The PDK used here is ASAP7 with modified .lib files: the timing, capacitance and power values were changed, while the .lef, .gds and wire RC files are unchanged. All results below are for the modified .lib, and differ from what the original PDK gives.

--- src/rtl/selector_color_pkg.sv ---
// Shared definitions for the colour selector: per-channel debounce FSM state
// encoding and the default filter length.
//   NFiltroDefault : stable cycles required to accept a level change (10 ms at 100 MHz)
//   estado_e       : debounce FSM states
package selector_color_pkg;

    localparam int unsigned NFiltroDefault = 1000000;

    typedef enum logic [1:0] {
        StBajo,
        StFiltroAlto,
        StAlto,
        StFiltroBajo
    } estado_e;

endpackage

--- src/rtl/selector_color_if.sv ---
// Button/enable bundle between the pushbutton side and the colour selector.
//   Boton_R/G/B  : raw asynchronous pushbuttons, active-high
//   en_rgb       : registered channel enables {R,G,B}
//   pulso_rgb    : one-cycle strobe per channel on each accepted press
//   boton_limpio : debounced button levels {R,G,B}
// master drives the buttons; slave is the selector itself.
interface selector_color_if;

    logic       Boton_R;
    logic       Boton_G;
    logic       Boton_B;
    logic [2:0] en_rgb;
    logic [2:0] pulso_rgb;
    logic [2:0] boton_limpio;

    modport master (
        output Boton_R,
        output Boton_G,
        output Boton_B,
        input  en_rgb,
        input  pulso_rgb,
        input  boton_limpio
    );

    modport slave (
        input  Boton_R,
        input  Boton_G,
        input  Boton_B,
        output en_rgb,
        output pulso_rgb,
        output boton_limpio
    );

endinterface

--- src/rtl/selector_color_antirrebote.sv ---
// Single-channel pushbutton debouncer: 2-flop synchronizer, stability counter
// and a 4-state FSM.
//   reloj    : system clock, rising edge
//   resetM   : synchronous active-high reset
//   i_boton  : raw asynchronous button level
//   o_limpio : registered debounced level
//   o_pulso  : registered one-cycle strobe on each accepted press
//   o_acepta : press being accepted on the coming edge (from registered state only)
module antirrebote
    import selector_color_pkg::*;
#(
    parameter int unsigned N_FILTRO = NFiltroDefault
) (
    input  logic reloj,
    input  logic resetM,
    input  logic i_boton,
    output logic o_limpio,
    output logic o_pulso,
    output logic o_acepta
);

    localparam int unsigned       AnchoCnt = $clog2(N_FILTRO);
    localparam logic [AnchoCnt-1:0] CntMax = AnchoCnt'(N_FILTRO - 1);
    localparam logic [AnchoCnt-1:0] CntUno = AnchoCnt'(1);

    logic [1:0]          r_sync;
    estado_e             r_estado;
    estado_e             w_estado_sig;
    logic [AnchoCnt-1:0] r_cnt;
    logic [AnchoCnt-1:0] w_cnt_sig;
    logic                r_limpio;
    logic                r_pulso;
    logic                w_sync;
    logic                w_acepta;

    assign w_sync = r_sync[1];

    always_ff @(posedge reloj) begin
        if (resetM) begin
            r_sync   <= 2'b00;
            r_estado <= StBajo;
            r_cnt    <= '0;
            r_limpio <= 1'b0;
            r_pulso  <= 1'b0;
        end else begin
            r_sync   <= {r_sync[0], i_boton};
            r_estado <= w_estado_sig;
            r_cnt    <= w_cnt_sig;
            // Decoded from next state so the level leaves a flop aligned with r_estado.
            r_limpio <= (w_estado_sig == StAlto) || (w_estado_sig == StFiltroBajo);
            r_pulso  <= w_acepta;
        end
    end

    // Counter only ever counts up to CntMax, so it cannot wrap.
    always_comb begin
        w_estado_sig = r_estado;
        w_cnt_sig    = r_cnt;
        w_acepta     = 1'b0;
        case (r_estado)
            StBajo: begin
                if (w_sync) begin
                    w_estado_sig = StFiltroAlto;
                    w_cnt_sig    = CntUno;
                end
            end
            StFiltroAlto: begin
                if (!w_sync) begin
                    w_estado_sig = StBajo;
                    w_cnt_sig    = '0;
                end else if (r_cnt == CntMax) begin
                    w_estado_sig = StAlto;
                    w_cnt_sig    = '0;
                    w_acepta     = 1'b1;
                end else begin
                    w_cnt_sig = r_cnt + 1'b1;
                end
            end
            StAlto: begin
                if (!w_sync) begin
                    w_estado_sig = StFiltroBajo;
                    w_cnt_sig    = CntUno;
                end
            end
            StFiltroBajo: begin
                if (w_sync) begin
                    w_estado_sig = StAlto;
                    w_cnt_sig    = '0;
                end else if (r_cnt == CntMax) begin
                    // Release: no toggle, no strobe.
                    w_estado_sig = StBajo;
                    w_cnt_sig    = '0;
                end else begin
                    w_cnt_sig = r_cnt + 1'b1;
                end
            end
            default: begin
                w_estado_sig = StBajo;
                w_cnt_sig    = '0;
            end
        endcase
    end

    assign o_limpio = r_limpio;
    assign o_pulso  = r_pulso;
    assign o_acepta = w_acepta;

endmodule

--- src/rtl/selector_color.sv ---
// Colour selector: three debounced pushbuttons toggle the {R,G,B} enables.
//   reloj    : system clock, rising edge
//   resetM   : synchronous active-high reset
//   bus      : slave side of selector_color_if (buttons in; en_rgb, pulso_rgb,
//              boton_limpio out)
// Parameters: N_FILTRO stable cycles to accept a level change; EN_RESET en_rgb reset value.
module selector_color
    import selector_color_pkg::*;
#(
    parameter int unsigned N_FILTRO = NFiltroDefault,
    parameter logic [2:0]  EN_RESET = 3'b000
) (
    input  logic              reloj,
    input  logic              resetM,
    selector_color_if.slave   bus
);

    logic [2:0] w_limpio;
    logic [2:0] w_pulso;
    logic [2:0] w_acepta;
    logic [2:0] r_en_rgb;

    antirrebote #(.N_FILTRO(N_FILTRO)) u_rojo (
        .reloj    (reloj),
        .resetM   (resetM),
        .i_boton  (bus.Boton_R),
        .o_limpio (w_limpio[2]),
        .o_pulso  (w_pulso[2]),
        .o_acepta (w_acepta[2])
    );

    antirrebote #(.N_FILTRO(N_FILTRO)) u_verde (
        .reloj    (reloj),
        .resetM   (resetM),
        .i_boton  (bus.Boton_G),
        .o_limpio (w_limpio[1]),
        .o_pulso  (w_pulso[1]),
        .o_acepta (w_acepta[1])
    );

    antirrebote #(.N_FILTRO(N_FILTRO)) u_azul (
        .reloj    (reloj),
        .resetM   (resetM),
        .i_boton  (bus.Boton_B),
        .o_limpio (w_limpio[0]),
        .o_pulso  (w_pulso[0]),
        .o_acepta (w_acepta[0])
    );

    // Toggle on the same edge the strobe register is set, so en_rgb and
    // pulso_rgb change together; all channels are independent.
    always_ff @(posedge reloj) begin
        if (resetM) begin
            r_en_rgb <= EN_RESET;
        end else begin
            r_en_rgb <= r_en_rgb ^ w_acepta;
        end
    end

    assign bus.en_rgb       = r_en_rgb;
    assign bus.pulso_rgb    = w_pulso;
    assign bus.boton_limpio = w_limpio;

endmodule

--- src/flat_wrapper.sv ---
// flat-port wrapper written by rule: the top's interface ports become plain ports
module selector_color_flat import selector_color_pkg::*;
#(
    parameter int unsigned N_FILTRO = NFiltroDefault,
    parameter logic [2:0]  EN_RESET = 3'b000
)
  (reloj, resetM, bus_Boton_R, bus_Boton_G, bus_Boton_B, bus_en_rgb, bus_pulso_rgb, bus_boton_limpio);
  selector_color_if bus_i ();
  input  logic reloj;
  input  logic resetM;
  input wire logic [$bits(bus_i.Boton_R)-1:0] bus_Boton_R;
  input wire logic [$bits(bus_i.Boton_G)-1:0] bus_Boton_G;
  input wire logic [$bits(bus_i.Boton_B)-1:0] bus_Boton_B;
  output wire logic [$bits(bus_i.en_rgb)-1:0] bus_en_rgb;
  output wire logic [$bits(bus_i.pulso_rgb)-1:0] bus_pulso_rgb;
  output wire logic [$bits(bus_i.boton_limpio)-1:0] bus_boton_limpio;
  assign bus_i.Boton_R = bus_Boton_R;
  assign bus_i.Boton_G = bus_Boton_G;
  assign bus_i.Boton_B = bus_Boton_B;
  assign bus_en_rgb = bus_i.en_rgb;
  assign bus_pulso_rgb = bus_i.pulso_rgb;
  assign bus_boton_limpio = bus_i.boton_limpio;
  selector_color #(.N_FILTRO(N_FILTRO), .EN_RESET(EN_RESET)) u_core (.reloj(reloj), .resetM(resetM), .bus(bus_i));
endmodule
--- config.mk ---
export PLATFORM = asap7
export DESIGN_NAME = selector_color_flat
export DESIGN_NICKNAME = d
export VERILOG_FILES = /design/src/rtl/selector_color_pkg.sv /design/src/rtl/selector_color_if.sv /design/src/rtl/selector_color_antirrebote.sv /design/src/rtl/selector_color.sv /design/src/flat_wrapper.sv
export SDC_FILE = /design/constraint.sdc
export NUM_CORES = 1
export LEC_CHECK = 0
export BUFFER_PORTS_ARGS = -buffer_cell BUFx2_ASAP7_75t_R
export CAP_MARGIN = 10
export CORE_MARGIN = 1
export CORE_UTILIZATION = 45
export CORNER = TC
export DETAILED_ROUTE_END_ITERATION = 16
export GPL_ROUTABILITY_DRIVEN = 1
export SLEW_MARGIN = 25
export SYNTH_ARGS = -nofsm -noshare
export SYNTH_HDL_FRONTEND = slang
export SYNTH_HIERARCHICAL = 1
export SYNTH_MINIMUM_KEEP_SIZE = 0
export SYNTH_SLANG_ARGS = --single-unit
export TC_NLDM_LIB_FILES = /design/modified/asap7sc7p5t_AO_RVT_TT_nldm_211120.lib /design/modified/asap7sc7p5t_INVBUF_RVT_TT_nldm_220122.lib /design/modified/asap7sc7p5t_OA_RVT_TT_nldm_211120.lib /design/modified/asap7sc7p5t_SIMPLE_RVT_TT_nldm_211120.lib /design/modified/asap7sc7p5t_SEQ_RVT_TT_nldm_220123.lib
--- constraint.sdc ---
# times in ps, capacitances in fF
create_clock -name reloj -period 540 [get_ports reloj]
set_clock_uncertainty 15 [all_clocks]
set_input_delay 81 -clock reloj [delete_from_list [all_inputs] [get_ports reloj]]
set_output_delay 81 -clock reloj [all_outputs]
set_load 2 [all_outputs]
--- asap7_excerpts/config.mk ---
# Some lines of asap7/config.mk
# A value set with ?= is a default, which the design's own settings replace.
export DONT_USE_CELLS          = *x1p*_ASAP7* *xp*_ASAP7*
export DONT_USE_CELLS          += SDF* ICG*
export MIN_ROUTING_LAYER       ?= M2
export MIN_CLK_ROUTING_LAYER   ?= M4
export MAX_ROUTING_LAYER       ?= M7
--- asap7_excerpts/tech.lef ---
# Some lines of asap7/lef/asap7_tech_1x_201209.lef
LAYER M2
  TYPE ROUTING ;
  DIRECTION HORIZONTAL ;
  WIDTH 0.018 ;
  PITCH 0.045 0.036 ;
END M2
LAYER M3
  TYPE ROUTING ;
  DIRECTION VERTICAL ;
  PITCH 0.036 ;
  WIDTH 0.018 ;
END M3
LAYER M4
  TYPE ROUTING ;
  DIRECTION HORIZONTAL ;
  PITCH 0.048 ;
  WIDTH 0.024 ;
END M4
LAYER M5
  TYPE ROUTING ;
  DIRECTION VERTICAL ;
  PITCH 0.048 ;
  WIDTH 0.024 ;
END M5
LAYER M6
  TYPE ROUTING ;
  DIRECTION HORIZONTAL ;
  PITCH 0.064 ;
  WIDTH 0.032 ;
END M6
LAYER M7
  TYPE ROUTING ;
  DIRECTION VERTICAL ;
  PITCH 0.064 ;
  WIDTH 0.032 ;
  TYPE ROUTING ;
  DIRECTION VERTICAL ;
END M7
# Some lines of asap7/lef/asap7sc7p5t_28_R_1x_220121a.lef
SITE asap7sc7p5t
  CLASS CORE ;
  SIZE 0.054 BY 0.270 ;
END asap7sc7p5t
--- asap7_excerpts/setRC.tcl ---
# Some lines of asap7/setRC.tcl
# kohm/um and fF/um, for estimates until the routed wires are extracted.
set_layer_rc -layer M2 -resistance 4.62311E-02 -capacitance 1.84542E-01
set_layer_rc -layer M3 -resistance 3.63251E-02 -capacitance 1.53955E-01
set_layer_rc -layer M4 -resistance 2.03083E-02 -capacitance 1.89434E-01
set_layer_rc -layer M5 -resistance 1.93005E-02 -capacitance 1.71593E-01
set_layer_rc -layer M6 -resistance 1.18619E-02 -capacitance 1.76146E-01
set_layer_rc -layer M7 -resistance 1.25311E-02 -capacitance 1.47030E-01
set_wire_rc -signal -resistance 3.23151E-02 -capacitance 1.73323E-01
set_wire_rc -clock -resistance 5.13971E-02 -capacitance 1.44549E-01
--- asap7_excerpts/modified/cells.lib ---
/* Modified .lib (not the original ASAP7 values) */
/* An excerpt, not the whole library; the values are the modified ones that the flow read. Cells:
   for some kinds of gate, the type with the most total area after synthesis of the first run. It
   also covers part of the worst setup path after synthesis of the first run. Some of that path's
   arcs have their delay table, with only the index points near the path's slews and loads. Where
   several tables fit an arc's edges, the slowest sets its delay; tables that set no delay on this
   path are left out. The other tables are samples, cut to their first index points. All files have
   the units and conditions of the first. Other cells, attributes and tables are omitted. */
/* /design/modified/asap7sc7p5t_AO_RVT_TT_nldm_211120.lib (modified) */
library (asap7sc7p5t_AO_RVT_TT_nldm_211120) {
  delay_model : table_lookup;
  capacitive_load_unit (1,ff);
  leakage_power_unit : "1pW";
  time_unit : "1ps";
  voltage_unit : "1V";
  input_threshold_pct_fall : 50;
  input_threshold_pct_rise : 50;
  nom_voltage : 0.7;
  output_threshold_pct_fall : 50;
  output_threshold_pct_rise : 50;
  slew_lower_threshold_pct_fall : 10;
  slew_lower_threshold_pct_rise : 10;
  slew_upper_threshold_pct_fall : 90;
  slew_upper_threshold_pct_rise : 90;
  lu_table_template (delay_template_7x7_x1) {
    variable_1 : input_net_transition;
    variable_2 : total_output_net_capacitance;
  }
  cell (AO21x1_ASAP7_75t_R) {
    area : 0.08748;
    leakage_power () {
      value : 165.013;
    }
    pin (Y) {
      direction : output;
      function : "(A1 * A2) + (B)";
    }
    pin (A1) {
      direction : input;
      capacitance : 0.428139;
    }
    pin (A2) {
      direction : input;
      capacitance : 0.438915;
    }
    pin (B) {
      direction : input;
      capacitance : 0.439467;
    }
  }
  cell (AO22x2_ASAP7_75t_R) {
    area : 0.1458;
    pin (Y) {
      direction : output;
      function : "(A1 * A2) + (B1 * B2)";
      timing () {
        related_pin : "B1";
        timing_sense : positive_unate;
        timing_type : combinational;
        when : "(!A1 * A2 * B2)";
        cell_fall (delay_template_7x7_x1) {
          index_1 ("10, 20, 40");
          index_2 ("1.44, 2.88");
          values ( \
            "33.6979, 37.9692", \
            "37.2928, 41.5816", \
            "45.4262, 49.7355" \
          );
        }
      }
    }
    pin (A1) {
      direction : input;
      capacitance : 0.392849;
    }
    pin (A2) {
      direction : input;
      capacitance : 0.430182;
    }
    pin (B1) {
      direction : input;
      capacitance : 0.420504;
    }
    pin (B2) {
      direction : input;
      capacitance : 0.450366;
    }
  }
}
/* /design/modified/asap7sc7p5t_INVBUF_RVT_TT_nldm_220122.lib (modified) */
library (asap7sc7p5t_INVBUF_RVT_TT_nldm_211120) {
  lu_table_template (delay_template_7x7_x1) {
    variable_1 : input_net_transition;
    variable_2 : total_output_net_capacitance;
  }
  cell (BUFx2_ASAP7_75t_R) {
    area : 0.0729;
    leakage_power () {
      value : 128.24;
    }
    pin (Y) {
      direction : output;
      function : "A";
    }
    pin (A) {
      direction : input;
      capacitance : 0.464823;
    }
  }
  cell (BUFx4f_ASAP7_75t_R) {
    area : 0.11664;
    pin (Y) {
      direction : output;
      function : "A";
      timing () {
        related_pin : "A";
        timing_sense : positive_unate;
        timing_type : combinational;
        cell_fall (delay_template_7x7_x1) {
          index_1 ("20, 40");
          index_2 ("2.88, 5.76");
          values ( \
            "36.7056, 41.5053", \
            "46.6371, 51.6531" \
          );
        }
      }
    }
    pin (A) {
      direction : input;
      capacitance : 0.873645;
    }
  }
  cell (INVx1_ASAP7_75t_R) {
    area : 0.04374;
    leakage_power () {
      value : 64.4601;
    }
    pin (Y) {
      direction : output;
      function : "!A";
      timing () {
        related_pin : "A";
        timing_sense : negative_unate;
        timing_type : combinational;
        cell_rise (delay_template_7x7_x1) {
          index_1 ("5, 10");
          index_2 ("0.72, 1.44");
          values ( \
            "8.35765, 11.9079", \
            "10.5262, 14.0552" \
          );
        }
      }
    }
    pin (A) {
      direction : input;
      capacitance : 0.551736;
    }
  }
}
/* /design/modified/asap7sc7p5t_OA_RVT_TT_nldm_211120.lib (modified) */
library (asap7sc7p5t_OA_RVT_TT_nldm_211120) {
  lu_table_template (delay_template_7x7_x1) {
    variable_1 : input_net_transition;
    variable_2 : total_output_net_capacitance;
  }
  power_lut_template (power_template_7x7_x1) {
    variable_1 : input_transition_time;
    variable_2 : total_output_net_capacitance;
  }
  cell (OA211x2_ASAP7_75t_R) {
    area : 0.11664;
    pin (Y) {
      direction : output;
      function : "(A1 * B * C) + (A2 * B * C)";
      timing () {
        related_pin : "C";
        timing_sense : positive_unate;
        timing_type : combinational;
        when : "(A1 * A2 * B)";
        cell_fall (delay_template_7x7_x1) {
          index_1 ("10, 20");
          index_2 ("1.44, 2.88, 5.76");
          values ( \
            "47.5369, 52.5535, 60.4748", \
            "51.7879, 56.7991, 64.6836" \
          );
        }
      }
    }
    pin (A1) {
      direction : input;
      capacitance : 0.414878;
    }
    pin (A2) {
      direction : input;
      capacitance : 0.439372;
    }
    pin (B) {
      direction : input;
      capacitance : 0.33474;
    }
    pin (C) {
      direction : input;
      capacitance : 0.343786;
    }
  }
  cell (OAI21x1_ASAP7_75t_R) {
    area : 0.11664;
    leakage_power () {
      value : 204.524;
    }
    pin (Y) {
      direction : output;
      function : "(!A1 * !A2) + (!B)";
      internal_power () {
        related_pin : "B";
        when : "(!A1 * A2)";
        rise_power (power_template_7x7_x1) {
          index_1 ("5, 10");
          index_2 ("0.72, 1.44, 2.88");
          values ( \
            "0.459022, 0.463952, 0.471874", \
            "0.445651, 0.45458, 0.457825" \
          );
        }
      }
    }
    pin (A1) {
      direction : input;
      capacitance : 0.94554;
    }
    pin (A2) {
      direction : input;
      capacitance : 0.809622;
    }
    pin (B) {
      direction : input;
      capacitance : 1.06309;
    }
  }
}
/* /design/modified/asap7sc7p5t_SIMPLE_RVT_TT_nldm_211120.lib (modified) */
library (asap7sc7p5t_SIMPLE_RVT_TT_nldm_211120) {
  lu_table_template (delay_template_7x7_x1) {
    variable_1 : input_net_transition;
    variable_2 : total_output_net_capacitance;
  }
  power_lut_template (power_template_7x7_x1) {
    variable_1 : input_transition_time;
    variable_2 : total_output_net_capacitance;
  }
  cell (AND2x2_ASAP7_75t_R) {
    area : 0.08748;
    leakage_power () {
      value : 136.305;
    }
    pin (Y) {
      direction : output;
      function : "(A * B)";
      timing () {
        related_pin : "A";
        timing_sense : positive_unate;
        timing_type : combinational;
        cell_rise (delay_template_7x7_x1) {
          index_1 ("5, 10");
          index_2 ("1.44, 2.88, 5.76");
          values ( \
            "19.4254, 23.0074, 29.2308", \
            "20.6363, 24.2075, 30.4549" \
          );
        }
      }
    }
    pin (A) {
      direction : input;
      capacitance : 0.372161;
    }
    pin (B) {
      direction : input;
      capacitance : 0.405268;
    }
  }
  cell (NAND2x1_ASAP7_75t_R) {
    area : 0.08748;
    leakage_power () {
      value : 156.925;
    }
    pin (Y) {
      direction : output;
      function : "(!A) + (!B)";
      timing () {
        related_pin : "A";
        timing_sense : negative_unate;
        timing_type : combinational;
        cell_rise (delay_template_7x7_x1) {
          index_1 ("5, 10, 20");
          index_2 ("0.72, 1.44, 2.88");
          values ( \
            "9.96202, 12.8076, 18.3579", \
            "11.6088, 14.5478, 20.0796", \
            "15.1207, 18.0043, 23.6046" \
          );
        }
      }
    }
    pin (A) {
      direction : input;
      capacitance : 1.01989;
    }
    pin (B) {
      direction : input;
      capacitance : 1.02004;
    }
  }
  cell (NOR2x1_ASAP7_75t_R) {
    area : 0.08748;
    leakage_power () {
      value : 99.296;
    }
    pin (Y) {
      direction : output;
      function : "(!A * !B)";
      timing () {
        related_pin : "A";
        timing_sense : negative_unate;
        timing_type : combinational;
        cell_rise (delay_template_7x7_x1) {
          index_1 ("5, 10");
          index_2 ("0.72, 1.44, 2.88");
          values ( \
            "10.5406, 13.727, 20.0043", \
            "12.2483, 15.4599, 21.7698" \
          );
        }
      }
      internal_power () {
        related_pin : "B";
        rise_power (power_template_7x7_x1) {
          index_1 ("5, 10");
          index_2 ("0.72, 1.44");
          values ( \
            "0.376334, 0.383709", \
            "0.364402, 0.375751" \
          );
        }
      }
    }
    pin (A) {
      direction : input;
      capacitance : 0.720979;
    }
    pin (B) {
      direction : input;
      capacitance : 0.73237;
    }
  }
  cell (OR4x1_ASAP7_75t_R) {
    area : 0.10206;
    leakage_power () {
      value : 86.1621;
    }
    pin (Y) {
      direction : output;
      function : "(A) + (B) + (C) + (D)";
      timing () {
        related_pin : "B";
        timing_sense : positive_unate;
        timing_type : combinational;
        cell_fall (delay_template_7x7_x1) {
          index_1 ("10, 20, 40");
          index_2 ("0.72, 1.44");
          values ( \
            "61.8716, 69.0095", \
            "65.6885, 72.8073", \
            "73.8096, 80.9044" \
          );
        }
      }
    }
    pin (A) {
      direction : input;
      capacitance : 0.488864;
    }
    pin (B) {
      direction : input;
      capacitance : 0.452521;
    }
    pin (C) {
      direction : input;
      capacitance : 0.449177;
    }
    pin (D) {
      direction : input;
      capacitance : 0.46513;
    }
  }
  cell (OR5x1_ASAP7_75t_R) {
    area : 0.11664;
    pin (Y) {
      direction : output;
      function : "(A) + (B) + (C) + (D) + (E)";
      timing () {
        related_pin : "C";
        timing_sense : positive_unate;
        timing_type : combinational;
        cell_fall (delay_template_7x7_x1) {
          index_1 ("10, 20, 40");
          index_2 ("0.72, 1.44");
          values ( \
            "77.2305, 85.1452", \
            "80.7832, 88.7229", \
            "87.5392, 95.5211" \
          );
        }
      }
    }
    pin (A) {
      direction : input;
      capacitance : 0.423662;
    }
    pin (B) {
      direction : input;
      capacitance : 0.385127;
    }
    pin (C) {
      direction : input;
      capacitance : 0.383765;
    }
    pin (D) {
      direction : input;
      capacitance : 0.384282;
    }
    pin (E) {
      direction : input;
      capacitance : 0.414874;
    }
  }
  cell (XNOR2x2_ASAP7_75t_R) {
    area : 0.16038;
    leakage_power () {
      value : 309.863;
    }
    pin (Y) {
      direction : output;
      function : "(A * B) + (!A * !B)";
      timing () {
        related_pin : "A";
        timing_sense : positive_unate;
        timing_type : combinational;
        when : "B";
        cell_rise (delay_template_7x7_x1) {
          index_1 ("5, 10");
          index_2 ("1.44, 2.88, 5.76");
          values ( \
            "20.3331, 23.7646, 29.6576", \
            "21.4052, 24.8363, 30.7304" \
          );
        }
      }
    }
    pin (A) {
      direction : input;
      capacitance : 0.894843;
    }
    pin (B) {
      direction : input;
      capacitance : 0.86512;
    }
  }
}
/* /design/modified/asap7sc7p5t_SEQ_RVT_TT_nldm_220123.lib (modified) */
library (asap7sc7p5t_SEQ_RVT_TT_nldm_220123) {
  lu_table_template (delay_template_7x7) {
    variable_1 : input_net_transition;
    variable_2 : total_output_net_capacitance;
  }
  power_lut_template (passive_power_template_7x1) {
    variable_1 : input_transition_time;
  }
  cell (DFFHQNx1_ASAP7_75t_R) {
    area : 0.2916;
    leakage_power () {
      value : 215.953;
    }
    pin (QN) {
      direction : output;
      function : "IQN";
      timing () {
        related_pin : "CLK";
        timing_sense : non_unate;
        timing_type : rising_edge;
        cell_fall (delay_template_7x7) {
          index_1 ("5, 10, 20");
          index_2 ("0.72, 1.44");
          values ( \
            "45.3965, 50.6291", \
            "47.1353, 52.3665", \
            "50.4067, 55.6394" \
          );
        }
      }
    }
    pin (CLK) {
      direction : input;
      capacitance : 0.469989;
      internal_power () {
        when : "(!D * !QN)";
        fall_power (passive_power_template_7x1) {
          index_1 ("5, 10, 20");
          values ( \
            "0.677128, 0.673078, 0.666117" \
          );
        }
      }
    }
    pin (D) {
      direction : input;
      capacitance : 0.553234;
    }
    ff (IQN,IQNN) {
      clocked_on : "CLK";
      next_state : "!D";
    }
  }
}
Results with the modified .lib:
# ---- Yosys cells after proc, flatten, opt, wreduce, memory -nomap -nowiden
# Cells that the tools add are included.
dict set report word_totals {
  ramBits 0
  output_inout_bits 9
  reg_bits 81
  mem_bits_ro 0
  memories 0
  latch_bits 0
}
dict set report classes {
  n_reduce_logical 9
  n_eq_ne 24
  mul 0
  mux 48
  n_addsub 3
  n_bitwise 1
  n_shift 0
  n_div 0
  order_cmp 0
}
# cell n
set op_table {}
lappend op_table {{$mux W20} 15}
lappend op_table {{$pmux W20 S4} 3}
lappend op_table {{$add A20 B1 Y20 const B} 3}
lappend op_table {{$eq A20 B20 Y1 const B} 3}
lappend op_table {{$mux W2} 18}
lappend op_table {{$eq A2 B2 Y1 const B} 12}
lappend op_table {{$pmux W2 S4} 3}
lappend op_table {{$ne A2 B2 Y1 const B} 6}
lappend op_table {{$mux W1} 9}
lappend op_table {{$eq A2 B1 Y1 const B} 3}
lappend op_table {{$logic_not A2 Y1} 3}
lappend op_table {{$reduce_and A2 Y1} 3}
lappend op_table {{$logic_or A1 B1 Y1} 3}
lappend op_table {{$xor A3 B3 Y3} 1}

# ---- Longest topological paths before layout
# Gate-level depths: netlist of the first run.
dict set report logic_depth {
  ltp_word 6
  ltp_mapped 8
  depth_no_buf 7
}

# ---- Cells and area by module
# The synthesis of the first run kept the hierarchy.
# module area_per_inst_um2 instances cells_per_inst seq_area_each_um2
set by_module_without_submodules {}
lappend by_module_without_submodules {{antirrebote (u_core.u_azul ...)} 20.383 2 161 7.290}
lappend by_module_without_submodules {{antirrebote (u_core.u_verde)} 22.220 1 190 7.290}
lappend by_module_without_submodules {selector_color 1.968 1 12 0.875}

# ---- Worst setup path after synthesis of the first run
# Ideal clock, no wire load.
dict set report synth_path {
  path_type {register -> register}
  startpoint {register u_core.u_verde.r_cnt[0]}
  endpoint {register u_core.u_verde.r_cnt[13]}
  period_less_slack_ps 494.4
  setup_ps 6.1
  t_arrival_ps 473.3
  path_stages_with_launch 9
  required_time_ps 518.9
  path_slack_ps 45.6
  cell_sequence {DFFHQNx1 BUFx4f OR5x1 OR5x1 OR4x1 BUFx3 AO22x2 OA211x2 BUFx3}
}
dict set report synth_between {
  elab_chain_len 4
  elab_cells_between_ends 6
  classes_between {add/sub (1); eq/ne (1); mux (4)}
}
# element line
set synth_lines {}
lappend synth_lines {{start: declaration} selector_color_antirrebote.sv:29} ;# logic [AnchoCnt-1:0] r_cnt;
lappend synth_lines {{start signal: assignment} selector_color_antirrebote.sv:48} ;# r_cnt <= w_cnt_sig;
lappend synth_lines {{$add A20 B1 Y20 or $eq A20 B20 Y1 (tied branches)} -}
lappend synth_lines {{$mux W20 *} {selector_color_antirrebote.sv:71, selector_color_antirrebote.sv:89}}
lappend synth_lines {{$mux W20, on equally long branches} {selector_color_antirrebote.sv:86, selector_color_antirrebote.sv:68}}
lappend synth_lines {{$pmux W20 S4 *} selector_color_antirrebote.sv:60} ;# case (r_estado)
# Mark *: on every way between the ends. The rest lies on a longest branch, timed or not.
# A chain may end at the register's enable or synchronous reset.

# ---- Worst setup path after layout of the first run
dict set report layout_path {
  startpoint {register u_core.u_verde.r_cnt[2]}
  endpoint {register u_core.u_verde.r_cnt[15]}
}
# The elaborated chain is that of the path after synthesis.

# ---- Use of the excerpt's cells after synthesis of the first run
# cell_type n total_area_um2
set synth_cells_by_type {}
lappend synth_cells_by_type {DFFHQNx1 78 22.745}
lappend synth_cells_by_type {OAI21x1 29 3.383}
lappend synth_cells_by_type {NOR2x1 38 3.324}
lappend synth_cells_by_type {OR4x1 29 2.960}
lappend synth_cells_by_type {INVx1 67 2.931}
lappend synth_cells_by_type {BUFx2 38 2.770}
lappend synth_cells_by_type {AND2x2 20 1.750}
lappend synth_cells_by_type {NAND2x1 15 1.312}
lappend synth_cells_by_type {OA211x2 11 1.283}
lappend synth_cells_by_type {OR5x1 11 1.283}
lappend synth_cells_by_type {XNOR2x2 7 1.123}
lappend synth_cells_by_type {AO21x1 12 1.050}
lappend synth_cells_by_type {AO22x2 1 0.146}
lappend synth_cells_by_type {BUFx4f 1 0.117}
lappend synth_cells_by_type {{types not in the excerpt (21)} 167 18.779}
lappend synth_cells_by_type {{all cells} 524 64.954}

# ---- Cell delays on the worst setup path before layout of the first run
# Ideal clock, no wire load.
dict set report synth_launch {
  path_type {register -> register}
  launch_clock_arrival_ps 0.0
}
# cell_type arc edge_in_out input_transition_ps output_load_fF arc_delay_ps out_arrival_ps
set synth_path_arcs {}
lappend synth_path_arcs {DFFHQNx1 CLK->QN rise->fall 0.0 0.87 44.8 44.8}
lappend synth_path_arcs {BUFx4f A->Y fall->fall 20.1 4.66 39.7 84.5}
lappend synth_path_arcs {OR5x1 A->Y fall->fall 20.1 0.93 71.8 156.3}
lappend synth_path_arcs {OR5x1 C->Y fall->fall 31.4 0.45 81.7 238.0}
lappend synth_path_arcs {OR4x1 B->Y fall->fall 24.9 1.01 70.6 308.5}
lappend synth_path_arcs {BUFx3 A->Y fall->fall 28.3 4.08 45.5 354.0}
lappend synth_path_arcs {AO22x2 B1->Y fall->fall 22.9 2.33 41.1 395.2}
lappend synth_path_arcs {OA211x2 C->Y fall->fall 18.0 0.55 47.8 443.0}
lappend synth_path_arcs {BUFx3 A->Y fall->fall 15.4 0.55 30.3 473.3}
dict set report synth_capture {
  t_arrival_ps 473.3
  required_time_ps 518.9
  path_slack_ps 45.6
}

Results with the modified .lib:
==> results of run 1 <==
[worst max path at each step]
stage                                         start                               endpoint  slack (ps)  cells past startpoint
2_1_floorplan  u_core/u_verde/r_cnt[0]$_SDFFE_PP0P_  u_core/u_verde/r_cnt[13]$_SDFFE_PP0P_          46                      8
3_3_place_gp   u_core/u_verde/r_cnt[2]$_SDFFE_PP0P_  u_core/u_verde/r_cnt[15]$_SDFFE_PP0P_          43                      6
3_5_place_dp   u_core/u_verde/r_cnt[2]$_SDFFE_PP0P_  u_core/u_verde/r_cnt[15]$_SDFFE_PP0P_          37                      6
4_1_cts        u_core/u_verde/r_cnt[2]$_SDFFE_PP0P_  u_core/u_verde/r_cnt[15]$_SDFFE_PP0P_          35                      6
5_1_grt        u_core/u_verde/r_cnt[2]$_SDFFE_PP0P_  u_core/u_verde/r_cnt[15]$_SDFFE_PP0P_          17                      6
6_report       u_core/u_verde/r_cnt[2]$_SDFFE_PP0P_  u_core/u_verde/r_cnt[15]$_SDFFE_PP0P_          37                      6
[per-stage QoR]
step           hold WS (ps)  worst slack, ps  std cells
2_1_floorplan          33.3             45.6        524
3_5_place_dp           33.7             37.3        587
6_report               10.8             37.3        605
3_3_place_gp           33.7             43.2        587
5_1_grt                1.58             17.4        605
4_1_cts                5.68             35.1        605
[cell families after synthesis]
group | synth area share (%)
and+or+nand+nor | 31.3
AOI/OAI and AO/OA | 20.9
buffers and inverters | 9.94
DFF | 35.0
xor gates and xnor gates | 2.78
[layout by cell type, fill, tap and decap left out, types with 2 or more instances in the layout]
| cell | synthesis | routed |
|---|---|---|
| AO221x1 | 6 | 6 |
| OA22x2 | 2 | 2 |
| AOI21x1 | 6 | 6 |
| OAI22x1 | 2 | 2 |
| AND3x1 | 14 | 14 |
| AND2x2 | 20 | 20 |
| BUFx2 | 38 | 16 |
| XNOR2x2 | 7 | 7 |
| NOR2x2 | 3 | 3 |
| OR4x1 | 29 | 29 |
| BUFx3 | 4 | 6 |
| NOR3x1 | 6 | 6 |
| OA211x2 | 11 | 11 |
| OA21x2 | 28 | 28 |
| NAND2x1 | 15 | 15 |
| AOI221x1 | 4 | 4 |
| NOR2x1 | 38 | 38 |
| INVx3 | 0 | 2 |
| AO31x2 | 4 | 4 |
| INVx1 | 67 | 67 |
| OR3x1 | 28 | 28 |
| AND5x1 | 10 | 10 |
| AO32x1 | 4 | 4 |
| AOI211x1 | 2 | 2 |
| OR5x1 | 11 | 11 |
| DFFHQNx1 | 78 | 78 |
| XOR2x1 | 3 | 3 |
| OR2x2 | 20 | 20 |
| AO21x1 | 12 | 12 |
| OAI21x1 | 29 | 29 |
| AND4x1 | 17 | 17 |
| BUFx4 | 0 | 10 |
[metal layers]
metal  up-vias  global-route usage, %  share of wire (%)
M7           -                      0                  0
M6           0                      0                  0
M5           0                   2.40                2.4
M4          27                   1.65                5.6
M3         169                   13.6                 48
M2        2478                   17.1                 44
M1        1803                      -                  -
[tightest hold or removal path: stages]
cell,delay (ps)
BUFx2,23
BUFx2,28
AND2x2,19
[flip-flops by register name (all words and copies together) (netlist names)]
name and count:
u_core/u_azul/o_limpio 1, u_core/u_rojo/o_pulso 1, u_core/u_rojo/r_sync 2, u_core/u_verde/r_estado 1, u_core/u_verde/o_pulso 1, u_core/u_rojo/r_cnt 20
u_core/u_azul/r_cnt 20, u_core/bus.en_rgb 3, u_core/u_verde/o_limpio 1, u_core/u_rojo/r_estado 1, u_core/u_azul/r_sync 2, u_core/u_verde/r_cnt 20
u_core/u_verde/r_sync 2, u_core/u_azul/r_estado 1, u_core/u_rojo/o_limpio 1, u_core/u_azul/o_pulso 1
[timing repair]
| action | 4_1_cts | 5_1_grt |
|---|---|---|
| hold buffers | 3 | 0 |
| gates resized for setup | 0 | 0 |
| endpoints found under the hold margin | 3 | 0 |
[layout make-up]
cell class              instances  area (um2)  area share (%)
inverters                      67        2.93            4.34
clock inverters                 3       0.248           0.367
clock buffers                  12        1.46            2.16
flip-flops and latches         78        22.7            33.7
well taps                      88        2.57            3.80
repair buffers                 23        1.84            2.72
multi-input cells             334        35.8            52.9
[report_power, final]
| part | switching (mW) | internal [mW] |
|---|---|---|
| logic | 0.00972 | 0.0127 |
| clock network | 0.0590 | 0.0612 |
| registers | 0.00372 | 0.204 |
| total | 0.0724 | 0.278 |
==> implementation parameters, run 1 <==
Parameter                              Value

STA
  Worst slew pin tran ... 122 ps
  Final total negative setup slack ... 0 ps
  Max transition margin ... 61.7%
  Unrepaired setup endpoints after global routing ... false
  Final Cycle Share ... 93.1%
  Highest attainable clock frequency ... 1.99 GHz
  Setup-violating endpoint count in the final report ... 0
  Endpoints failing hold ... 0
  Post-layout minimum cycle time ... 503 ps
  Number of max-slew violations in the final report ... 0

Drt
  DRC Markers ... 0
  M3 routed WL ... 524 um
  Vias per std cell ... about 7.4
  M2 routed wirelength after detailed routing ... 487 um
  Number of design-rule violations left by the first detailed-router iteration ... 99
  Mean routed wirelength per cell ... 1.82 um
  Routed wire length ... 1100 um
  Vias ... 4,477
  Total length of routed M4 wires ... 62 um
  Pre-antenna DRT Iters ... 4
  Post-route antenna net violation count ... 0

Clock network
  Clk buf depth ... 2
  Max H-tree Level ... 3
  Buffer count from post-CTS setup fixing ... 0
  CTS Buf Count ... 9
  TritonCTS clock tree ... built
  Insertion delay to the later sink of the worst-skew pair ... 106 ps
  Clock edge transition at the registers on the reported setup and hold paths ... between 30 and 40 ps
  Number of sinks driven by the clock tree ... between 70 and 80
  Buffer cell driving the clock tree root ... BUFx4

Yosys
  Average cell area after synthesis ... approximately 0.12 um2
  Post-synthesis cell type count ... 35
  Most common library cells after synthesis ... 78 x DFFHQNx1, 67 x INVx1, 38 x BUFx2, 38 x NOR2x1
  Fraction of registers with async set/reset ... 0%
  Most frequent cell after synthesis ... DFFHQNx1
  Cells after synthesis ... 524
  Leading post-synthesis cells by cell area ... DFFHQNx1 35%, OAI21x1 5.2%, NOR2x1 5.1%
  Synth Flop Type ... DFFHQNx1
  Synthesis Warnings ... 36
  Post-Syn Nets ... around 530
  Register area share after synthesis ... approximately a third
  Post-synthesis sequential element count ... 78
  Yosys top cell area share ... 35.0%
  Syn Std Cell Area ... 65.0 um2
  Library cell occupying the most area in the post-synthesis netlist ... DFFHQNx1

Worst setup path
  Critical R2R Capture ... u_core/u_verde/r_cnt[15]$_SDFFE_PP0P_
  CP Buf/Inv Count ... 1
  CP arrival ... 595 ps
  Cells along the critical path ... OR5x1 > OR5x1 > OR4x1 > BUFx6f > AO22x2 > OA211x2
  Setup Crit Path Kind ... reg -> reg
  Worst stage delay on the critical path ... slightly above 90 ps
  R2R Setup Slk ... 37 ps
  Maximum fanout along the worst path ... 15
  Data required time at the worst endpoint ... 632 ps
  CP Launch Type ... flip-flop
  Kind of end point of the critical path ... flip-flop
  Startpoint of the worst register-to-register path ... u_core/u_verde/r_cnt[2]$_SDFFE_PP0P_
  Slowest-stage cell, CP ... OR4x1
  Most frequent cell on the critical path ... OR5x1
  Crit-path leading delay family ... simple AND/OR/NAND/NOR gates
  Count of cells along the worst register-to-register path ... 6

GRT
  Overflow left after global routing ... 0
  Global-route wire length before repair ... 1850 um
  GRT Total Usage ... under 10%
  Vias in the first global route ... 4,071
  Pin count of the biggest net entering global routing ... 25

Finish
  Fin area ... 67.5 um2
  Fill cells ... 733
  Number of antenna diodes ... 0
  P&R area growth vs syn ... 3.97%
  NumNets Final ... 518
  Fraction of the core area covered by cells at the end of the flow ... 47.4%
  Fraction of layout instances using a drive strength above 1 ... 26.3%

Die
  Initial cell density of the core ... 45.6%
  I/O pin count ... 14
  Horizontal die dimension ... 14.0 um
  Overall die area ... ~200 um2
  Area of the core ... 142 um2
  Total number of placement rows ... 44
  Vertical die dimension ... 14.0 um

Placement
  Total cell area at the placement stage ... 65.6 um2
  HPWL after detailed placement ... 781 um
  Input/output buffers ... 13
  Last weighted congestion value of the routability-driven placer ... 0.528

Power and ir drop
  Leak Pwr ... 65.2 nW
  Power density of the placed cells ... 5190 nW/um2
  Overall power ... about 0.35 mW
  Peak supply drop ... 1690 uV

Hold path
  Kind of path behind the tightest hold check ... in -> reg
  HP Start ... bus_Boton_G
  Worst Hold End ... u_core/u_verde/r_sync[0]$_SDFF_PP0_
  Worst hold path cell count ... 3

Outcome
  Run status ... finished clean

Run
  Total of max-cap violations ... 0
(Power assumes the default switching activity.)
==> run 2: changes to the inputs <==
--- a/config.mk
+++ b/config.mk
@@ -7,6 +7,7 @@
 export LEC_CHECK = 0
 export BUFFER_PORTS_ARGS = -buffer_cell BUFx2_ASAP7_75t_R
 export CAP_MARGIN = 10
+export CORE_ASPECT_RATIO = 0.75
 export CORE_MARGIN = 1
 export CORE_UTILIZATION = 45
 export CORNER = TC
Results with the modified .lib:
==> implementation parameters, run 2 (synthesis gave the netlist of run 1 again) <==
Parameter                              Value

Worst setup path
  Number of cells on the critical path ... 5
  CP arrival ... 580 ps
  Count of cells along the worst register-to-register path ... 5
  Worst stage delay on the critical path ... 120 ps
  CP Buf/Inv Count ... 0
  Capture point of the worst path ... u_core/u_rojo/r_cnt[16]$_SDFFE_PP0P_
  Slowest-stage cell, CP ... OR5x1
  R2R Setup Slk ... 39 ps
  Maximum fanout along the worst path ... 8
  Launching instance or port of the critical path ... u_core/u_rojo/r_cnt[0]$_SDFFE_PP0P_
  Critical R2R Capture ... u_core/u_rojo/r_cnt[16]$_SDFFE_PP0P_
  CP Launch Type ... flip-flop
  Setup Crit Path Kind ... reg -> reg
  Kind of end point of the critical path ... flip-flop
  Cells along the critical path ... OR5x1 > OR3x1 > OR2x2 > OR4x1 > OAI21x1
  Data required time at the worst endpoint ... between 600 and 700 ps
  Startpoint of the worst register-to-register path ... u_core/u_rojo/r_cnt[0]$_SDFFE_PP0P_
  Crit-path leading delay family ... simple AND/OR/NAND/NOR gates

STA
  Worst slew pin tran ... 134 ps
  Final total negative setup slack ... 0 ps
  Highest attainable clock frequency ... roughly 2.0 GHz
  Setup-violating endpoint count in the final report ... 0
  Post-layout minimum cycle time ... 501 ps
  Number of max-slew violations in the final report ... 0
  Max transition margin ... between 50 and 60%
  Unrepaired setup endpoints after global routing ... false
  Final Cycle Share ... 92.8%
  Endpoints failing hold ... 0

Die
  Initial cell density of the core ... 45.8%
  Vertical die dimension ... 12.4 um
  Horizontal die dimension ... 15.9 um
  Area of the core ... 142 um2
  Overall die area ... between 150 and 200 um2
  I/O pin count ... 14
  Total number of placement rows ... 38

Clock network
  Total of cells resized after clock tree synthesis ... 0
  Clk buf depth ... 2
  Number of buffers added to fix hold violations after cts ... 3
  CTS Buf Count ... 9
  Clock edge transition at the registers on the reported setup and hold paths ... 43 ps
  TritonCTS clock tree ... built
  Buffer count from post-CTS setup fixing ... 0
  Insertion delay to the later sink of the worst-skew pair ... 111 ps
  Max H-tree Level ... 3
  Buffer cell driving the clock tree root ... BUFx4
  Number of sinks driven by the clock tree ... 78

Finish
  Number of antenna diodes ... 0
  Fin area ... 67.8 um2
  Biggest regs ... u_core/u_azul/r_cnt (20), u_core/u_rojo/r_cnt (20), u_core/u_verde/r_cnt (20)
  NumNets Final ... 520
  Commonest non-fill, non-tap cells in the layout ... 78 x DFFHQNx1, 67 x INVx1, 38 x NOR2x1
  Commonest non-fill, non-tap cell in the layout ... DFFHQNx1
  Fraction of layout instances using a drive strength above 1 ... 26.7%
  P&R area growth vs syn ... 4.44%
  Post-layout instance count excluding filler cells ... around 600

Drt
  Mean routed wirelength per cell ... approximately 1.9 um
  DRC Markers ... 0
  Vias per std cell ... 7.58
  Post-route antenna net violation count ... 0
  Routed wire length ... 1150 um
  Pre-antenna DRT Iters ... 4
  Vias ... 4,520
  Number of design-rule violations left by the first detailed-router iteration ... 91

GRT
  Overflow left after global routing ... 0
  Global-route wire length before repair ... 1890 um
  GRT Total Usage ... 7.44%
  Pin count of the biggest net entering global routing ... 25
  Vias in the first global route ... 4,085

Outcome
  Run status ... finished clean

Placement
  Last weighted congestion value of the routability-driven placer ... 0.581
  Input/output buffers ... 13
  Total cell area at the placement stage ... 65.2 um2
  HPWL after detailed placement ... between 800 and 900 um
  Post-placement cell count ... between 500 and 600

Power and ir drop
  Leak Pwr ... 65.5 nW
  Internal Dissipation ... around 0.27 mW
  Power density of the placed cells ... 5250 nW/um2
  Switching power of the nets ... 0.0810 mW
  Sw frac ... 22.8%
  Portion of total power attributed to combinational logic ... 6.3%
  Share of power burned in the clock network ... 35.2%
  Register share of total power ... 58.5%
  Peak supply drop ... 1450 uV

Run
  Total of max-cap violations ... 0

Hold path
  Kind of path behind the tightest hold check ... in -> reg
-- run 2: changes by cell type in the layout (fill, tap and decap cells not counted) --
cell / before / now
BUFx2: 16 / 19
BUFx3: 6 / 5
INVx5: 1 / 2
CKINVDCx5p33: 0 / 2
BUFx4f: 1 / 0
BUFx4: 10 / 9
-- run 2: worst min-delay path by stage --
stage,endpoint,startpoint,cells after the start,slack (ps)
6_report,u_core/u_azul/r_cnt[0]$_SDFFE_PP0P_,resetM,3,26
5_1_grt,u_core/u_azul/r_cnt[0]$_SDFFE_PP0P_,resetM,3,18
4_1_cts,u_core/u_verde/r_sync[0]$_SDFF_PP0_,bus_Boton_G,3,2
3_5_place_dp,u_core/u_azul/r_sync[1]$_SDFF_PP0_,u_core/u_azul/r_sync[0]$_SDFF_PP0_,1,35
3_3_place_gp,u_core/u_verde/r_sync[1]$_SDFF_PP0_,u_core/u_verde/r_sync[0]$_SDFF_PP0_,1,34
2_1_floorplan,u_core/u_azul/r_sync[1]$_SDFF_PP0_,u_core/u_azul/r_sync[0]$_SDFF_PP0_,1,33
-- run 2: area by class of cell --
type	count	area (um2)
Tap cell	76	2.22
Timing Repair Buffer	25	1.97
Clock buffer	10	1.24
Clock inverter	6	0.991
Sequential cell	78	22.7
Multi-Input combinational cell	334	35.8
Fill cell	745	74.0
Inverter	67	2.93
-- run 2: worst reg2reg max path, stage delays in order, from the launching register on --
cell	delay (ps)
DFFHQNx1	84
OR5x1	121
OR3x1	106
OR2x2	69
OR4x1	76
OAI21x1	15
-- run 2: per-layer routing --
metal / vias up / track usage [%] / wire length, um / part of all wire [%]
M1: 1807 / - / - / -
M2: 2480 / 18.1 / 508 / 44
M3: 216 / 13.8 / 524 / 46
M4: 17 / 2.76 / 94 / 8.2
M5: 0 / 1.94 / 20 / 1.7
M6: 0 / 0 / 0 / 0
M7: - / 0 / 0 / 0
-- run 2: stage by stage --
| step | total power, mW | hold WS [ps] | util, % | setup WS (ps) |
|---|---|---|---|---|
| global placement | 0.239 | 33.5 | 45.9 | 59.7 |
| CTS | 0.358 | 1.79 | 47.7 | 42.5 |
| finish | 0.356 | 26.1 | 47.8 | 38.7 |
| global route | 0.365 | 18.2 | 47.8 | 25.0 |
| floorplan | 0.238 | 33.3 | - | 45.6 |
| detailed placement | 0.239 | 34.7 | 45.9 | 50.3 |
-- run 2: power groups by stage --
stage / registers [mW] / logic, mW / clock network (mW)
floorplan: 0.216 / 0.0212 / 0
global placement: 0.218 / 0.0216 / 0
detailed placement: 0.218 / 0.0218 / 0
CTS: 0.208 / 0.0222 / 0.127
global route: 0.209 / 0.0237 / 0.133
finish: 0.208 / 0.0226 / 0.125
==> run 3: changes to the inputs <==
--- a/config.mk
+++ b/config.mk
@@ -9,7 +9,7 @@
 export CAP_MARGIN = 10
 export CORE_ASPECT_RATIO = 0.75
 export CORE_MARGIN = 1
-export CORE_UTILIZATION = 45
+export CORE_UTILIZATION = 43
 export CORNER = TC
 export DETAILED_ROUTE_END_ITERATION = 16
 export GPL_ROUTABILITY_DRIVEN = 1
Results with the modified .lib:
==> implementation parameters, run 3 (synthesis gave the netlist of run 1 again) <==
Parameter                              Value

Die
  Vertical die dimension ... ~13 um
  I/O pin count ... 14
  Initial cell density of the core ... 43.6%
  Overall die area ... 205 um2
  Area of the core ... 149 um2
  Horizontal die dimension ... roughly 16 um
  Total number of placement rows ... 39

Clock network
  Insertion delay to the later sink of the worst-skew pair ... roughly 110 ps
  Max H-tree Level ... 3
  TritonCTS clock tree ... built
  Number of sinks driven by the clock tree ... 78
  Clock edge transition at the registers on the reported setup and hold paths ... 40 ps
  Buffer cell driving the clock tree root ... BUFx4
  CTS Buf Count ... 9
  Clk buf depth ... 2
  Total of cells resized after clock tree synthesis ... 0

GRT
  Global-route wire length before repair ... 1910 um
  Pin count of the biggest net entering global routing ... 22
  Vias in the first global route ... about 4,100
  Overflow left after global routing ... 0
  GRT Total Usage ... 7.03%

Power and ir drop
  Peak supply drop ... about 1600 uV
  Power density of the placed cells ... 5290 nW/um2
  Leak Pwr ... around 65 nW

Worst setup path
  CP Launch Type ... flip-flop
  Data required time at the worst endpoint ... 629 ps
  R2R Setup Slk ... 33 ps
  Setup Crit Path Kind ... reg -> reg
  Kind of end point of the critical path ... flip-flop
  CP arrival ... 596 ps
  Maximum fanout along the worst path ... 11

STA
  Post-layout minimum cycle time ... 507 ps
  Max transition margin ... a little over half
  Final total negative setup slack ... 0 ps
  Highest attainable clock frequency ... 1.97 GHz
  Endpoints failing hold ... 0
  Number of max-slew violations in the final report ... 0
  Worst slew pin tran ... 148 ps
  Setup-violating endpoint count in the final report ... 0
  Final Cycle Share ... 93.9%
  Unrepaired setup endpoints after global routing ... false

Drt
  Number of design-rule violations left by the first detailed-router iteration ... 79
  Vias per std cell ... 7.44
  Vias ... 4,440
  Routed wire length ... around 1200 um
  M2 routed wirelength after detailed routing ... 523 um
  Total length of routed M4 wires ... 86 um
  Post-route antenna net violation count ... 0
  M3 routed WL ... between 500 and 600 um
  DRC Markers ... 0
  Pre-antenna DRT Iters ... 4
  Mean routed wirelength per cell ... between 1.5 and 2 um

Finish
  Fin area ... 67.4 um2
  Commonest non-fill, non-tap cell in the layout ... DFFHQNx1
  P&R area growth vs syn ... 3.77%
  Number of antenna diodes ... 0
  Commonest non-fill, non-tap cells in the layout ... 78 x DFFHQNx1, 67 x INVx1, 38 x NOR2x1
  Multi-input logic area ... 35.8 um2
  Biggest regs ... u_core/u_azul/r_cnt (20), u_core/u_rojo/r_cnt (20), u_core/u_verde/r_cnt (20)
  Fill cells ... around 760
  Sequential cell area ... about 23 um2
  NumNets Final ... 519
  Fraction of layout instances using a drive strength above 1 ... a little over a quarter

Placement
  HPWL after detailed placement ... 821 um
  Input/output buffers ... 13
  Total cell area at the placement stage ... 65.3 um2
  Last weighted congestion value of the routability-driven placer ... 0.572

Hold path
  Kind of path behind the tightest hold check ... in -> reg

Run
  Total of max-cap violations ... 0

Outcome
  Run status ... finished clean
-- run 3: metal layers --
metal | global-route usage [%] | vias to the layer above | part of all wire [%]
M1 | - | 1805 | -
M2 | 17.3 | 2440 | 45
M3 | 12.9 | 174 | 46
M4 | 2.86 | 21 | 7.5
M5 | 1.39 | 0 | 1.3
M6 | 0 | 0 | 0
M7 | 0 | - | 0
-- run 3: area by class of cell --
class / count / area share, %
timing repair buffer: 24 / 2.77
multi-input combinational: 334 / 53.0
clock inverter: 2 / 0.260
tap: 78 / 3.37
inverter: 67 / 4.35
sequential: 78 / 33.7
clock buffer: 14 / 2.47
-- run 3: what timing repair did --
item                                   in CTS  in global routing
setup buffers                               0                  0
hold buffers                                3                  0
endpoints found under the hold margin       3                  0
-- run 3: power by group --
group          internal, mW  switching, mW
clock network        0.0679         0.0586
logic                0.0124        0.00952
registers             0.204        0.00404
total                 0.285         0.0721
-- run 3: through the flow --
| step | hold slack (ps) | power, mW | util (%) | setup slack [ps] | cells |
|---|---|---|---|---|---|
| 6_report | 11.2 | 0.357 | 45.2 | 33.0 | 597 |
| 5_1_grt | 2.69 | 0.365 | 45.2 | 14.4 | 597 |
| 4_1_cts | 7.23 | 0.359 | 45.2 | 29.0 | 597 |
| 3_5_place_dp | 34.0 | 0.239 | 43.9 | 33.9 | 578 |
| 3_3_place_gp | 33.6 | 0.239 | 43.9 | 45.7 | 578 |
| 2_1_floorplan | 33.3 | 0.238 | - | 45.6 | 524 |
-- run 3: worst max-delay path, stage by stage, from the launching register on --
cell	delay (ps)
DFFHQNx1	79
OR5x1	90
OR5x1	86
OR4x1	89
BUFx3	61
AND2x2	34
AO33x2	50
-- run 3: final timing paths --
kind | start | cells past startpoint | end
setup / recovery | u_core/u_verde/r_cnt[0]$_SDFFE_PP0P_ | 6 | u_core/u_verde/r_cnt[16]$_SDFFE_PP0P_
hold / removal | bus_Boton_R | 3 | u_core/u_rojo/r_sync[0]$_SDFF_PP0_
hold reg to reg | u_core/u_azul/r_sync[0]$_SDFF_PP0_ | 1 | u_core/u_azul/r_sync[1]$_SDFF_PP0_
setup reg to reg | u_core/u_verde/r_cnt[0]$_SDFFE_PP0P_ | 6 | u_core/u_verde/r_cnt[16]$_SDFFE_PP0P_
